`src/rtl/cpu_alu_pkg.sv`:
```
// Shared types and constants for the two-stage ALU pipeline.
package cpu_alu_pkg;

  typedef enum logic [2:0] {
    OP_PASS_A = 3'b000,
    OP_PASS_B = 3'b001,
    OP_XOR    = 3'b010,
    OP_XNOR   = 3'b011,
    OP_ADD    = 3'b100,
    OP_SUB    = 3'b101,
    OP_SHL    = 3'b110,
    OP_SHR    = 3'b111
  } opcode_e;

  // Packed so that z lands in the MSB: {Z,N,C,V}.
  typedef struct packed {
    logic z;
    logic n;
    logic c;
    logic v;
  } flags_t;

  localparam int unsigned FLAG_Z = 3;
  localparam int unsigned FLAG_N = 2;
  localparam int unsigned FLAG_C = 1;
  localparam int unsigned FLAG_V = 0;

endpackage

```
`src/rtl/cpu_alu_core.sv`:
```
// Combinational ALU datapath: result and {Z,N,C,V} flags from two operands.
module cpu_alu_core
  import cpu_alu_pkg::*;
#(
  parameter int unsigned WIDTH = 8
) (
  input  logic [WIDTH-1:0] a,
  input  logic [WIDTH-1:0] b,
  input  logic [2:0]       opcode,
  output logic [WIDTH-1:0] result,
  output logic [3:0]       flags
);

  opcode_e          op;
  logic [WIDTH:0]   sum;
  logic [WIDTH:0]   diff;
  logic [WIDTH-1:0] res;
  logic             carry;
  logic             ovf;
  flags_t           f;

  assign op   = opcode_e'(opcode);
  // Extra top bit holds carry-out for ADD and borrow for SUB.
  assign sum  = {1'b0, a} + {1'b0, b};
  assign diff = {1'b0, a} - {1'b0, b};

  // Select the operation result plus carry and overflow.
  always_comb begin
    res   = '0;
    carry = 1'b0;
    ovf   = 1'b0;
    case (op)
      OP_PASS_A: res = a;
      OP_PASS_B: res = b;
      OP_XOR:    res = a ^ b;
      OP_XNOR:   res = ~(a ^ b);
      OP_ADD: begin
        res   = sum[WIDTH-1:0];
        carry = sum[WIDTH];
        ovf   = (a[WIDTH-1] == b[WIDTH-1]) && (sum[WIDTH-1] != a[WIDTH-1]);
      end
      OP_SUB: begin
        res   = diff[WIDTH-1:0];
        carry = diff[WIDTH];
        ovf   = (a[WIDTH-1] != b[WIDTH-1]) && (diff[WIDTH-1] != a[WIDTH-1]);
      end
      OP_SHL: begin
        res   = {a[WIDTH-2:0], 1'b0};
        carry = a[WIDTH-1];
      end
      OP_SHR: begin
        res   = {1'b0, a[WIDTH-1:1]};
        carry = a[0];
      end
      default: res = '0;
    endcase
  end

  // Pack the status flags from the selected result.
  always_comb begin
    f.z = (res == '0);
    f.n = res[WIDTH-1];
    f.c = carry;
    f.v = ovf;
  end

  assign result = res;
  assign flags  = f;

endmodule

```
`src/rtl/cpu_alu_pipe.sv`:
```
// Two-stage valid/ready ALU pipeline: S1 registers the request, S2 the
// computed result and flags; an optional accumulator feeds back as operand A.
module cpu_alu_pipe
  import cpu_alu_pkg::*;
#(
  parameter int unsigned WIDTH  = 8,
  parameter int unsigned ACC_EN = 1
) (
  input  logic             clk,
  input  logic             rst_n,
  input  logic             in_valid,
  output logic             in_ready,
  input  logic [WIDTH-1:0] a,
  input  logic [WIDTH-1:0] b,
  input  logic [2:0]       opcode,
  input  logic             use_acc,
  output logic             out_valid,
  input  logic             out_ready,
  output logic [WIDTH-1:0] result,
  output logic [3:0]       flags,
  output logic [WIDTH-1:0] acc
);

  logic             s1_valid;
  logic [WIDTH-1:0] s1_a;
  logic [WIDTH-1:0] s1_b;
  logic [2:0]       s1_op;
  logic             s1_use_acc;

  logic             s2_valid;
  logic [WIDTH-1:0] s2_result;
  logic [3:0]       s2_flags;
  logic [WIDTH-1:0] acc_q;

  logic             s2_load;
  logic             s1_accept;
  logic [WIDTH-1:0] eff_a;
  logic [WIDTH-1:0] core_result;
  logic [3:0]       core_flags;

  // S2 takes S1 whenever it is empty or being drained this cycle; in_ready
  // follows combinationally so a full pipeline still streams one per cycle.
  assign s2_load   = s1_valid && (!s2_valid || out_ready);
  assign in_ready  = !s1_valid || s2_load;
  assign s1_accept = in_valid && in_ready;

  // The accumulator always holds the result of the most recent S1->S2
  // transfer, so a use_acc request directly behind its producer sees it.
  assign eff_a = ((ACC_EN != 0) && s1_use_acc) ? acc_q : s1_a;

  cpu_alu_core #(
    .WIDTH (WIDTH)
  ) u_core (
    .a      (eff_a),
    .b      (s1_b),
    .opcode (s1_op),
    .result (core_result),
    .flags  (core_flags)
  );

  // Stage 1: capture an accepted request, empty when it moves on to S2.
  always_ff @(posedge clk or negedge rst_n) begin
    if (!rst_n) begin
      s1_valid   <= 1'b0;
      s1_a       <= '0;
      s1_b       <= '0;
      s1_op      <= '0;
      s1_use_acc <= 1'b0;
    end else if (s1_accept) begin
      s1_valid   <= 1'b1;
      s1_a       <= a;
      s1_b       <= b;
      s1_op      <= opcode;
      s1_use_acc <= use_acc;
    end else if (s2_load) begin
      s1_valid   <= 1'b0;
    end
  end

  // Stage 2: register the computed result; hold it while the consumer stalls.
  always_ff @(posedge clk or negedge rst_n) begin
    if (!rst_n) begin
      s2_valid  <= 1'b0;
      s2_result <= '0;
      s2_flags  <= '0;
    end else if (s2_load) begin
      s2_valid  <= 1'b1;
      s2_result <= core_result;
      s2_flags  <= core_flags;
    end else if (out_ready) begin
      s2_valid  <= 1'b0;
    end
  end

  // Accumulator: follows every S1->S2 transfer, pinned to zero when disabled.
  always_ff @(posedge clk or negedge rst_n) begin
    if (!rst_n) begin
      acc_q <= '0;
    end else if ((ACC_EN != 0) && s2_load) begin
      acc_q <= core_result;
    end
  end

  assign out_valid = s2_valid;
  assign result    = s2_result;
  assign flags     = s2_flags;
  assign acc       = acc_q;

endmodule

```
`config.mk`:
```
export PLATFORM = ihp-sg13g2
export DESIGN_NAME = cpu_alu_pipe
export DESIGN_NICKNAME = d
export VERILOG_FILES = /design/src/rtl/cpu_alu_pkg.sv /design/src/rtl/cpu_alu_core.sv /design/src/rtl/cpu_alu_pipe.sv
export SDC_FILE = /design/constraint.sdc
export NUM_CORES = 1
export LEC_CHECK = 0
export ABC_AREA = 1
export BUFFER_PORTS_ARGS = -buffer_cell sg13g2_buf_4
export CAP_MARGIN = 25
export CELL_PAD_IN_SITES_DETAIL_PLACEMENT = 1
export CELL_PAD_IN_SITES_GLOBAL_PLACEMENT = 2
export CORE_MARGIN = 25
export CORE_UTILIZATION = 32
export DETAILED_ROUTE_END_ITERATION = 10
export GPL_ROUTABILITY_DRIVEN = 0
export GPL_TIMING_DRIVEN = 0
export HOLD_SLACK_MARGIN = 0.08
export PLACE_DENSITY_LB_ADDON = 0.1
export SYNTH_ARGS = -nofsm -noshare
export SYNTH_HDL_FRONTEND = slang
export SYNTH_HIERARCHICAL = 1
export SYNTH_SLANG_ARGS = --single-unit
```
`constraint.sdc`:
```
create_clock -name clk -period 1.8 [get_ports clk]
set_input_delay 0.36 -clock clk [delete_from_list [all_inputs] [get_ports clk]]
set_output_delay 0.36 -clock clk [all_outputs]
set_load 0.05 [all_outputs]
```
==> results of run 1 <==
worst min-delay path by stage:
stage              end  slack (ns)  cells past startpoint
3_3_place_gp   s1_a[4]        0.28                      2
4_1_cts        s1_b[0]        0.29                      3
6_report       s1_a[4]        0.29                      2
3_5_place_dp   s1_a[4]        0.28                      2
2_1_floorplan  s1_a[5]        0.27                      2
5_1_grt        s1_b[0]        0.28                      3
stage by stage:
step,utilization (%),TNS (ns)
6_report,42.2,-0.476
5_1_grt,42.2,-1.45
3_3_place_gp,38.1,-0.839
3_5_place_dp,38.8,-3.19
2_1_floorplan,-,0
4_1_cts,40.9,-0.409
layout make-up:
class,count,area (µm²)
buffer,18,200
clock buffer,9,131
clock inverter,6,32.7
fill,1055,8230
inverter,37,221
multi-input combinational,268,2670
sequential,34,1670
timing repair buffer,96,1080
where the power goes:
part	internal (mW)	total (mW)	switching, mW
Sequential	1.25	1.38	0.126
Clock	0.194	0.417	0.222
Combinational	0.754	1.86	1.11
Total	2.20	3.65	1.45
timing repair:
| item | in CTS | in global routing |
|---|---|---|
| gates resized for setup | 10 | 22 |
| setup buffers | 17 | 21 |
| hold buffers | 0 | 0 |
| endpoints found under the setup margin | 8 | 8 |
| pin swaps | 9 | 15 |
registers in the layout, summed over array words and instances, names as in the netlist:
| signal | flops |
|---|---|
| result | 8 |
| s1_b | 8 |
| s1_use_acc | 1 |
| s1_valid | 1 |
| s1_a | 8 |
| out_valid | 1 |
| flags | 4 |
| s1_op | 3 |
metal layers:
layer	part of all wire, %	wire (µm)	up-vias	track usage (%)
Metal4	0.90	114	0	0
Metal3	46	5770	30	10.0
Metal5	0	0	-	0
Metal1	-	-	1393	-
Metal2	54	6780	1171	14.0
Yosys cell counts, drive strengths merged, types with 2 or more instances:
cell type / instances / area share, %
xnor2: 6 / 1.8
nand3b: 5 / 1.3
and3: 2 / 0.53
xor2: 2 / 0.61
nand2b: 7 / 1.4
inv: 37 / 4.4
a21oi: 10 / 2.0
nor2: 21 / 3.3
mux2: 8 / 3.0
nand3: 39 / 7.4
dfrbpq: 34 / 35
buf: 22 / 5.9
or2: 2 / 0.38
a22oi: 12 / 2.7
and2: 3 / 0.57
nor2b: 7 / 1.6
o21ai: 18 / 3.4
nor3: 6 / 1.6
nand2: 117 / 22
worst reg2reg max path: stages, from the launching register on:
cell      delay, ns
dfrbpq_2       0.21
buf_16         0.09
mux2_2         0.20
xnor2_1        0.18
buf_1          0.13
xnor2_1        0.07
a22oi_1        0.11
nand2_2        0.09
nor2_2         0.09
nand3_1        0.11
nor2_2         0.09
nand2_2        0.06
nor3_2         0.09
nor2b_2        0.11
nor2b_2        0.10
inv_2          0.03
o21ai_1        0.07
cell families after synthesis:
group / after synthesis / synth area share [%]
AO/OA/AOI/OAI: 41 / 8.48
multiplexers: 8 / 3.04
buffers and inverters: 59 / 10.3
flip-flops: 34 / 34.9
AND/OR/NAND/NOR: 211 / 40.8
XOR/XNOR: 8 / 2.44
==> out/results.tsv, run 1 <==
stage	metric	value	unit
outcome	status	finished with violations	
outcome	violations	setup timing	
synthesis	syn-num-nets	385	
pwr	p_per_area	608	nW/µm²
floorplan	start_util	33.5	%
sta	clock_skew	0.0114	ns
synthesis	synth_ff_type	dfrbpq_1	
place	dp.final_hpwl	9.63	mm
global_routing	grt_usage	5.90	%
global_routing	grt_pass1_vias	2763	
sta	finalSetupViolCount	5	
floorplan	nWellTaps	0	
clock_network	cts_buffer_depth	2	
clock_network	clk_pin_slew	0.05	ns
place	port_buffers	45	
setup_path	worst_ep_required_time	1.91	ns
pwr	ir_drop	6.96	mV
floorplan	core	14200	µm²
final_layout	drive_gt1_share	33.8	%
setup_path	arrival	2.06	ns
final_layout	final_cell_area	6000	µm²
final_layout	num_antenna_cells	0	
sta	worst_slew_pin_slew	0.556	ns
setup_path	cpPeakStageDelay	0.21	ns
setup_path	path_cells	buf_16 > mux2_2 > xnor2_1 > buf_1 > xnor2_1 > a22oi_1 > nand2_2 > nor2_2 > nand3_1 > nor2_2 > nand2_2 > nor3_2 > nor2b_2 > nor2b_2 > inv_2 > o21ai_1	
setup_path	critPathCaptureType	flop	
setup_path	endpoint	flags[3]	
sta	fin_crit_sh	109	%
clock_network	cts-htree-levels	3	
synthesis	ys.warnings.count	4	
place	placed_area	5520	µm²
drt	drt_iter0_markers	104	
floorplan	dieArea	29600	µm²
setup_path	r2r_slack	-0.15	ns
synthesis	ys_seq_area_share	34.9	%
flow_run	maxCapViolations	0	
clock_network	cts.sinks	34	
setup_path	criticalPathCategory	reg -> reg	
final_layout	final_common_cell	nand2_2	
final_layout	final_cells	468	
synthesis	yosysUniqueCellTypes	33	
floorplan	dieWidth	172	µm
setup_path	r2r-start	s1_use_acc	
hold_path	hold_path_class	reg -> reg	
sta	worst_slack	-0.154	ns
setup_path	worstPathMaxFanout	7	
final_layout	area_growth	25.9	%
setup_path	start_kind	flop	
global_routing	grt_overflow	0	
setup_path	path_buf_inv	3	
sta	hold_slack	0.289	ns
drt	antenna_left	0	
global_routing	antenna_found_initial	0	
global_routing	grt_max_degree	9	
clock_network	numCtsBuffers	9	
drt	vias_per_cell	5.54	
synthesis	synth_area	4770	µm²
clock_network	clock_latency	0.23	ns
floorplan	die-height	172	µm
sta	hold_viol_final	0	
sta	min_period	1.95	ns
drt	wl_per_cell	27.1	µm
synthesis	synth_area_per_cell	13.2	µm²
drt	wl	12.7	mm
setup_path	critPathTopFamily	simple AND/OR/NAND/NOR gates	
clock_network	cts-root-buf	buf_4	
final_layout	layout.nets	488	
pwr	leakagePower	507	nW
pwr	total_power	3.65	mW
setup_path	ff2ff_path_depth	16	
clock_network	tritoncts	built	
sta	rsz0062_at_grt	yes	
floorplan	ioPinCount	46	
sta	relSlewSlack	77.8	%
final_layout	layout_common_cells	nand2_2 (68), buf_1 (60), buf_4 (59), nand2_1 (49), nand3_1 (39)	
drt	drcViolationCount	0	
hold_path	min_from	s1_a[4]	
sta	max_freq	512	MHz
setup_path	rr_endpoint	flags[3]	
setup_path	cp.depth	16	
drt	vias	2594	
sta	drv_slew	0	
global_routing	grt_pass1_wl	19.0	mm
setup_path	crit_start	s1_use_acc	
setup_path	crit_slowest_cell	dfrbpq_2	
synthesis	ys_ff_latch	34	
place	place_ws	-0.529	ns
floorplan	rows	31	
synthesis	synth_cells	361	
place	dpl.cell_count	420	
sta	drv_fanout	0	
drt	drtPass1Iterations	4	
Note: power is estimated with default switching activity, not from simulation.
==> inputs of run 2 (changes only) <==
--- a/config.mk
+++ b/config.mk
@@ -5,13 +5,13 @@
 export SDC_FILE = /design/constraint.sdc
 export NUM_CORES = 1
 export LEC_CHECK = 0
-export ABC_AREA = 1
 export BUFFER_PORTS_ARGS = -buffer_cell sg13g2_buf_4
 export CAP_MARGIN = 25
 export CELL_PAD_IN_SITES_DETAIL_PLACEMENT = 1
 export CELL_PAD_IN_SITES_GLOBAL_PLACEMENT = 2
 export CORE_MARGIN = 25
-export CORE_UTILIZATION = 32
+export CORE_UTILIZATION = 34
+export CTS_CLUSTER_SIZE = 5
 export DETAILED_ROUTE_END_ITERATION = 10
 export GPL_ROUTABILITY_DRIVEN = 0
 export GPL_TIMING_DRIVEN = 0
==> run 2 against run 1 <==
Net effect:
- the run still ends with setup timing unresolved
- hold slack improved by 0.012 ns
- utilization rose by 2.2 points
- sequential power barely moved
- clock power fell by 9.6%
- sequential cell count did not move
- fmax fell by 1.2%
- non-clock buffer count rose by 26
- sequential share of layout area fell by 3.8 points
- setup slack got worse by 0.024 ns
- largest cell class unchanged
==> out/results.tsv, run 2 <==
stage	metric	value	unit	change
outcome	status	finished with violations		
outcome	violations	setup timing		
pwr	ir_drop	6.90	mV	-0.88%
hold_path	min_to	out_valid		
pwr	total_power	4.44	mW	+21%
drt	drt_iter0_markers	182		+75%
synthesis	synthTopCellsByArea	dfrbpq_1 (30%), mux2_1 (14%), o21ai_1 (4.6%)		
synthesis	yosysTopAreaCellShare	30.5	%	-4.5 points
floorplan	ioPinCount	46		unchanged
sta	worst_slew_pin_slew	0.299	ns	-0.257 ns
clock_network	tritoncts	built		
synthesis	synth_xor_xnor_area_share	4.78	%	+2.3 points
global_routing	metal2_usage	15.3	%	+1.3 points
global_routing	grt_pass1_vias	3352		+21%
pwr	netSwitchingFraction	39.2	%	-0.59 points
sta	relSlewSlack	88.1	%	+10 points
floorplan	die-height	177	µm	+2.7%
clock_network	cts-htree-levels	3		unchanged
global_routing	grt_max_degree	9		unchanged
global_routing	grt_usage	6.48	%	+0.58 points
place	dpl.cell_count	450		+7.1%
sta	drv_fanout	0		unchanged
pwr	power.clock.fraction	8.5	%	-2.9 points
setup_path	rr_endpoint	flags[3]		
synthesis	ys_ff_latch	34		unchanged
sta	finalSetupViolCount	6		+1
floorplan	rows	33		+6.5%
synthesis	synth_ff_type	dfrbpq_1		
final_layout	layout.nets	515		+5.5%
sta	hold_viol_final	0		unchanged
pwr	p_per_area	635	nW/µm²	+4.4%
sta	worst_slack	-0.178	ns	-0.0244 ns
setup_path	worst_ep_required_time	1.90	ns	about the same
pwr	power.switching	1.74	mW	+20%
floorplan	core	15700	µm²	+11%
place	dp.final_hpwl	11.8	mm	+22%
setup_path	start_kind	flop		
clock_network	numCtsBuffers	9		unchanged
global_routing	gr-usage-metal4	0	%	unchanged
synthesis	synth_comb_area_leader	simple AND/OR/NAND/NOR gates		
flow_run	maxCapViolations	0		unchanged
synthesis	synth_top_area_cell	dfrbpq_1		
synthesis	synth_compound_area_share	16.1	%	+7.6 points
final_layout	final_cells	495		+5.8%
synthesis	ys.warnings.count	4		unchanged
final_layout	final_common_cell	buf_4		
pwr	p_seq_share	30.6	%	-7.1 points
synthesis	synth_most_common_cell	mux2_1		
final_layout	area_growth	27.7	%	
pwr	comb_power_share	60.9	%	+10 points
synthesis	synth_common_cells	mux2_1 (43), dfrbpq_1 (34), nor2_1 (33)		
floorplan	start_util	34.7	%	+1.2 points
setup_path	arrival	2.08	ns	+0.02 ns
place	place_ws	-0.739	ns	-0.210 ns
drt	drcViolationCount	0		unchanged
clock_network	cts-root-buf	buf_4		
sta	clock_skew	0.00411	ns	-0.00731 ns
setup_path	criticalPathCategory	reg -> reg		
hold_path	hold_path_class	reg -> reg		
sta	max_freq	506	MHz	-1.2%
drt	vias_per_cell	6.08		+9.7%
drt	wl_per_cell	29.6	µm	+9.4%
global_routing	busiest_layer	Metal2		
setup_path	worstPathMaxFanout	8		+1
sta	rsz0062_at_grt	yes		
final_layout	num_antenna_cells	0		unchanged
pwr	leakagePower	549	nW	+8.3%
drt	antenna_left	0		unchanged
clock_network	clk_pin_slew	0.04	ns	about the same
synthesis	synthMuxAreaShare	14.3	%	+11 points
final_layout	drive_gt1_share	25.3	%	-8.5 points
drt	drtPass1Iterations	4		unchanged
synthesis	yosysUniqueCellTypes	36		+9.1%
sta	fin_crit_sh	110	%	+1.4 points
drt	wl	14.7	mm	+16%
floorplan	dieWidth	177	µm	+2.7%
hold_path	holdPathStages	1		-1
synthesis	synth_area	5470	µm²	+15%
floorplan	nWellTaps	0		unchanged
clock_network	cts_buffer_depth	2		unchanged
global_routing	grt_pass1_wl	23.1	mm	+21%
place	port_buffers	45		unchanged
setup_path	r2r-start	s1_use_acc		
floorplan	dieArea	31300	µm²	+5.6%
hold_path	min_from	s1_valid		
synthesis	synthSimpleGateAreaFrac	23.9	%	-17 points
global_routing	grt_overflow	0		unchanged
setup_path	critPathCaptureType	flop		
clock_network	cts.sinks	34		unchanged
synthesis	synth_cells	377		+4.4%
sta	drv_slew	0		unchanged
drt	vias	3010		+16%
clock_network	hold_buffers	0		unchanged
pwr	internal-power	2.70	mW	+23%
sta	min_period	1.98	ns	+0.0244 ns
setup_path	r2r_slack	-0.18	ns	-0.02 ns
synthesis	ys_seq_area_share	30.5	%	-4.5 points
setup_path	ff2ff_path_depth	14		-2
global_routing	antenna_found_initial	0		unchanged
synthesis	syn-num-nets	401		+4.2%
final_layout	layout_common_cells	buf_4 (64), buf_1 (52), mux2_1 (40), nor2_1 (31), dfrbpq_1 (30)		
sta	hold_slack	0.301	ns	+0.0120 ns
global_routing	use_metal3	11.0	%	+1.0 points
synthesis	synth_area_per_cell	14.5	µm²	+9.8%
clock_network	clock_latency	0.22	ns	about the same
==> run 2: cell types whose count changed after synthesis, moves of 12 or more <==
| cell | before | now |
|---|---|---|
| nand3_1 | 39 | 11 |
| nand2_1 | 59 | 28 |
| inv_1 | 35 | 15 |
| a221oi_1 | 1 | 13 |
| nor2_1 | 20 | 33 |
| mux2_1 | 8 | 43 |
| nand2_2 | 58 | 2 |
| a21oi_1 | 9 | 23 |
==> run 2: critical path, stage by stage, from the launching register on <==
cell	delay, ns
dfrbpq_2	0.20
buf_8	0.08
mux2_2	0.21
buf_8	0.10
buf_8	0.07
buf_16	0.07
xnor2_1	0.06
nor2_1	0.04
o21ai_1	0.13
a21oi_1	0.11
nand3b_1	0.21
nor4_2	0.14
nand2b_1	0.11
nor4_2	0.18
mux2_1	0.14
==> run 2: routing by layer <==
| metal | up-vias | routed length [µm] |
|---|---|---|
| Metal1 | 1576 | - |
| Metal2 | 1418 | 7600 |
| Metal3 | 16 | 6990 |
| Metal4 | 0 | 64 |
| Metal5 | - | 0 |
==> run 2: final cells by class <==
cell class / instances / area, µm²
Timing Repair Buffer: 106 / 1280
Inverter: 16 / 88.9
Buffer: 34 / 490
Sequential cell: 34 / 1670
Clock buffer: 9 / 131
Fill cell: 1129 / 8760
Clock inverter: 6 / 32.7
Multi-Input combinational cell: 290 / 3290
==> run 2: timing repair <==
item	4_1_cts	5_1_grt
setup buffers	24	16
pin swaps	12	24
resized for setup	33	14
endpoints found under the setup margin	11	9
==> run 2: logic make-up (layout without fill, tap and decap cells) <==
family,Yosys count,count (layout)
AOI/OAI and AO/OA,83,83
xor gates and xnor gates,18,18
buffers and inverters,53,171
DFF,34,34
muxes,43,43
and+or+nand+nor,146,146
==> run 2: worst max-delay path by stage <==
stage / end / slack, ns / start / cells past startpoint
global route: flags[3] / -0.32 / s1_use_acc / 14
floorplan: flags[0] / 0.006 / result[2] / 11
global placement: flags[0] / -0.38 / s1_use_acc / 12
CTS: flags[3] / -0.21 / s1_use_acc / 14
detailed placement: flags[0] / -0.74 / s1_use_acc / 14
finish: flags[3] / -0.18 / s1_use_acc / 14
==> run 2: stage by stage <==
step | utilization [%] | cell area (µm²) | TNS (ns)
finish | 44.3 | 6980 | -0.685
global route | 44.3 | 6980 | -1.54
CTS | 43.3 | 6820 | -1.02
detailed placement | 40.2 | 6330 | -4.85
global placement | 38.9 | 6130 | -1.79
floorplan | - | 5470 | 0
==> run 2: power by group through the flow <==
| stage | clock [mW] | combinational [mW] | sequential, mW |
|---|---|---|---|
| 3_5_place_dp | 0 | 2.35 | 1.37 |
| 5_1_grt | 0.416 | 2.92 | 1.38 |
| 6_report | 0.377 | 2.70 | 1.36 |
| 4_1_cts | 0.386 | 2.59 | 1.36 |
| 2_1_floorplan | 0 | 1.45 | 1.53 |
| 3_3_place_gp | 0 | 2.26 | 1.37 |
==> inputs of run 3 (changes only) <==
--- a/config.mk
+++ b/config.mk
@@ -16,7 +16,7 @@
 export GPL_ROUTABILITY_DRIVEN = 0
 export GPL_TIMING_DRIVEN = 0
 export HOLD_SLACK_MARGIN = 0.08
-export PLACE_DENSITY_LB_ADDON = 0.1
+export PLACE_DENSITY_LB_ADDON = 0.12
 export SYNTH_ARGS = -nofsm -noshare
 export SYNTH_HDL_FRONTEND = slang
 export SYNTH_HIERARCHICAL = 1
==> constraint.sdc (replaced) <==
create_clock -name clk -period 1.8 [get_ports clk]
set_input_delay 0.36 -clock clk [delete_from_list [all_inputs] [get_ports clk]]
set_output_delay 0.36 -clock clk [all_outputs]
set_load 0.02 [all_outputs]
==> run 3 against run 2 <==
Net effect:
- the run still ends with setup timing unresolved
- clock power is 1% lower
- power down 5.7%
- hold slack gained 0.0014 ns
- utilization down 0.12 points
- sequential power is essentially flat
- via count rose by 0.30%
- setup slack lost 0.019 ns
- first-iteration DRC count fell by 13%
- die area did not move
- global-route usage decreased by 0.18 points
- sequential cell count unchanged
- critical path type unchanged
- critical endpoint unchanged
- largest cell class unchanged
==> out/results.tsv, run 3 (synthesis results as in run 2) <==
stage	metric	value	unit	change
outcome	status	finished with violations		
clock_network	clk_pin_slew	0.04	ns	about the same
pwr	p_per_area	600	nW/µm²	-5.5%
clock_network	numCtsBuffers	9		unchanged
hold_path	min_from	in_valid		
drt	drt_iter0_markers	158		-13%
global_routing	grt_overflow	0		unchanged
sta	hold_viol_final	0		unchanged
drt	wl	14.5	mm	-0.73%
sta	clock_skew	0.00470	ns	+0.000590 ns
setup_path	r2r-start	s1_use_acc		
hold_path	min_to	s1_valid		
sta	finalSetupViolCount	6		unchanged
clock_network	cts.sinks	34		unchanged
setup_path	criticalPathCategory	reg -> reg		
sta	drv_slew	0		unchanged
pwr	ir_drop	8.93	mV	+30%
global_routing	grt_usage	6.30	%	-0.18 points
outcome	violations	setup timing		
sta	min_period	2.00	ns	+0.0188 ns
place	dp.final_hpwl	11.6	mm	-1.6%
sta	tns	-0.668	ns	+0.0170 ns
global_routing	grt_max_degree	9		unchanged
floorplan	start_util	34.7	%	unchanged
final_layout	layout.nets	517		+0.39%
pwr	leakagePower	544	nW	-0.91%
setup_path	ff2ff_path_depth	13		-1
sta	worst_slew_pin_slew	0.299	ns	+0.000691 ns
drt	drtPass1Iterations	4		unchanged
floorplan	die-height	177	µm	unchanged
global_routing	antenna_found_initial	0		unchanged
setup_path	arrival	2.10	ns	+0.02 ns
drt	wl_per_cell	29.3	µm	-1.1%
sta	rsz0062_at_grt	yes		
setup_path	start_kind	flop		
sta	relSlewSlack	88.1	%	about the same
setup_path	critPathCaptureType	flop		
sta	max_freq	501	MHz	-0.94%
sta	hold_slack	0.303	ns	+0.00137 ns
floorplan	nWellTaps	0		unchanged
place	placed_area	6330	µm²	about the same
final_layout	layout_common_cells	buf_4 (65), buf_1 (52), mux2_1 (40), dfrbpq_1 (33), nor2_1 (30)		
final_layout	multi_input_area	3300	µm²	+0.22%
floorplan	rows	33		unchanged
global_routing	grt_pass1_vias	3263		-2.7%
drt	drcViolationCount	0		unchanged
final_layout	drive_gt1_share	25.4	%	+0.10 points
final_layout	final_cell_area	6970	µm²	-0.26%
place	port_buffers	45		unchanged
drt	antenna_left	0		unchanged
clock_network	hold_buffers	0		unchanged
setup_path	r2r_slack	-0.20	ns	-0.02 ns
final_layout	regArea	1670	µm²	-0.33%
global_routing	grt_pass1_wl	22.6	mm	-2.3%
final_layout	num_antenna_cells	0		unchanged
final_layout	area_growth	27.4	%	
clock_network	clock_latency	0.22	ns	about the same
setup_path	rr_endpoint	flags[3]		
final_layout	fillCellCount	1158		+2.6%
floorplan	dieWidth	177	µm	unchanged
clock_network	cts-root-buf	buf_4		
floorplan	core	15700	µm²	unchanged
hold_path	hold_path_class	in -> reg		
floorplan	ioPinCount	46		unchanged
sta	fin_crit_sh	111	%	+1.0 points
sta	drv_fanout	0		unchanged
flow_run	maxCapViolations	0		unchanged
drt	vias	3019		+0.30%
sta	worst_slack	-0.197	ns	-0.0188 ns
drt	vias_per_cell	6.07		-0.10%
hold_path	holdPathStages	2		+1
setup_path	worstPathMaxFanout	8		unchanged
floorplan	dieArea	31300	µm²	unchanged
final_layout	final_common_cell	buf_4		
clock_network	cts-htree-levels	3		unchanged
setup_path	worst_ep_required_time	1.90	ns	about the same
clock_network	cts_buffer_depth	2		unchanged
clock_network	tritoncts	built		
## run 3: cell count changes in the layout (fill, tap and decap cells not counted), sizes merged
| cell | delta |
|---|---|
| buf | +2 |
## run 3: layout make-up
type                       instances  area share (%)
buffer                            34            7.06
clock buffer                       9            1.88
clock inverter                     6           0.469
inverter                          16            1.28
multi-input combinational        290            47.4
sequential                        34            23.9
timing repair buffer             108            18.0
## run 3: what timing repair did
action	4_1_cts	5_1_grt
setup buffers	23	17
resized for setup	25	22
setup endpoints to repair	11	9
pin swaps	9	25
## run 3: critical path: stages, from the launching register on
cell      delay [ns]
dfrbpq_2        0.20
buf_8           0.08
mux2_2          0.20
buf_8           0.09
buf_16          0.07
or2_1           0.10
a221oi_1        0.18
nor4_2          0.09
xnor2_1         0.08
o21ai_1         0.14
nor4_2          0.18
nand2b_1        0.11
nor4_2          0.20
mux2_1          0.14
## run 3: layer usage
metal / vias to the layer above / GRT usage, % / share of wire, % / wire [µm]
Metal1: 1579 / - / - / -
Metal2: 1418 / 15.0 / 52 / 7630
Metal4: 0 / 0 / 0.68 / 99
Metal5: - / 0 / 0 / 0
Metal3: 22 / 10.6 / 47 / 6820
## run 3: worst max-delay path by stage
| stage | from | endpoint | slack, ns | depth (start not counted) |
|---|---|---|---|---|
| CTS | s1_use_acc | flags[3] | -0.22 | 12 |
| detailed placement | s1_use_acc | flags[3] | -0.73 | 13 |
| global route | s1_use_acc | flags[3] | -0.30 | 13 |
| finish | s1_use_acc | flags[3] | -0.20 | 13 |
| global placement | s1_use_acc | flags[3] | -0.35 | 11 |
| floorplan | s1_use_acc | flags[0] | 0.02 | 12 |
## run 3: stage by stage
stage                     power, mW  worst slack (ns)  instances  util, %
after floorplan                2.75            0.0156        377        -
after global placement         3.40            -0.350        422     38.9
after detailed placement       3.48            -0.726        451     40.2
after CTS                      4.05            -0.221        485     43.0
after global routing           4.46            -0.304        497     44.2
final                          4.18            -0.197        497     44.2
## run 3: power by group
group	total, mW	internal [mW]	switching [mW]
Sequential	1.36	1.25	0.105
Clock	0.373	0.193	0.179
Combinational	2.45	1.22	1.23
Total	4.18	2.67	1.52
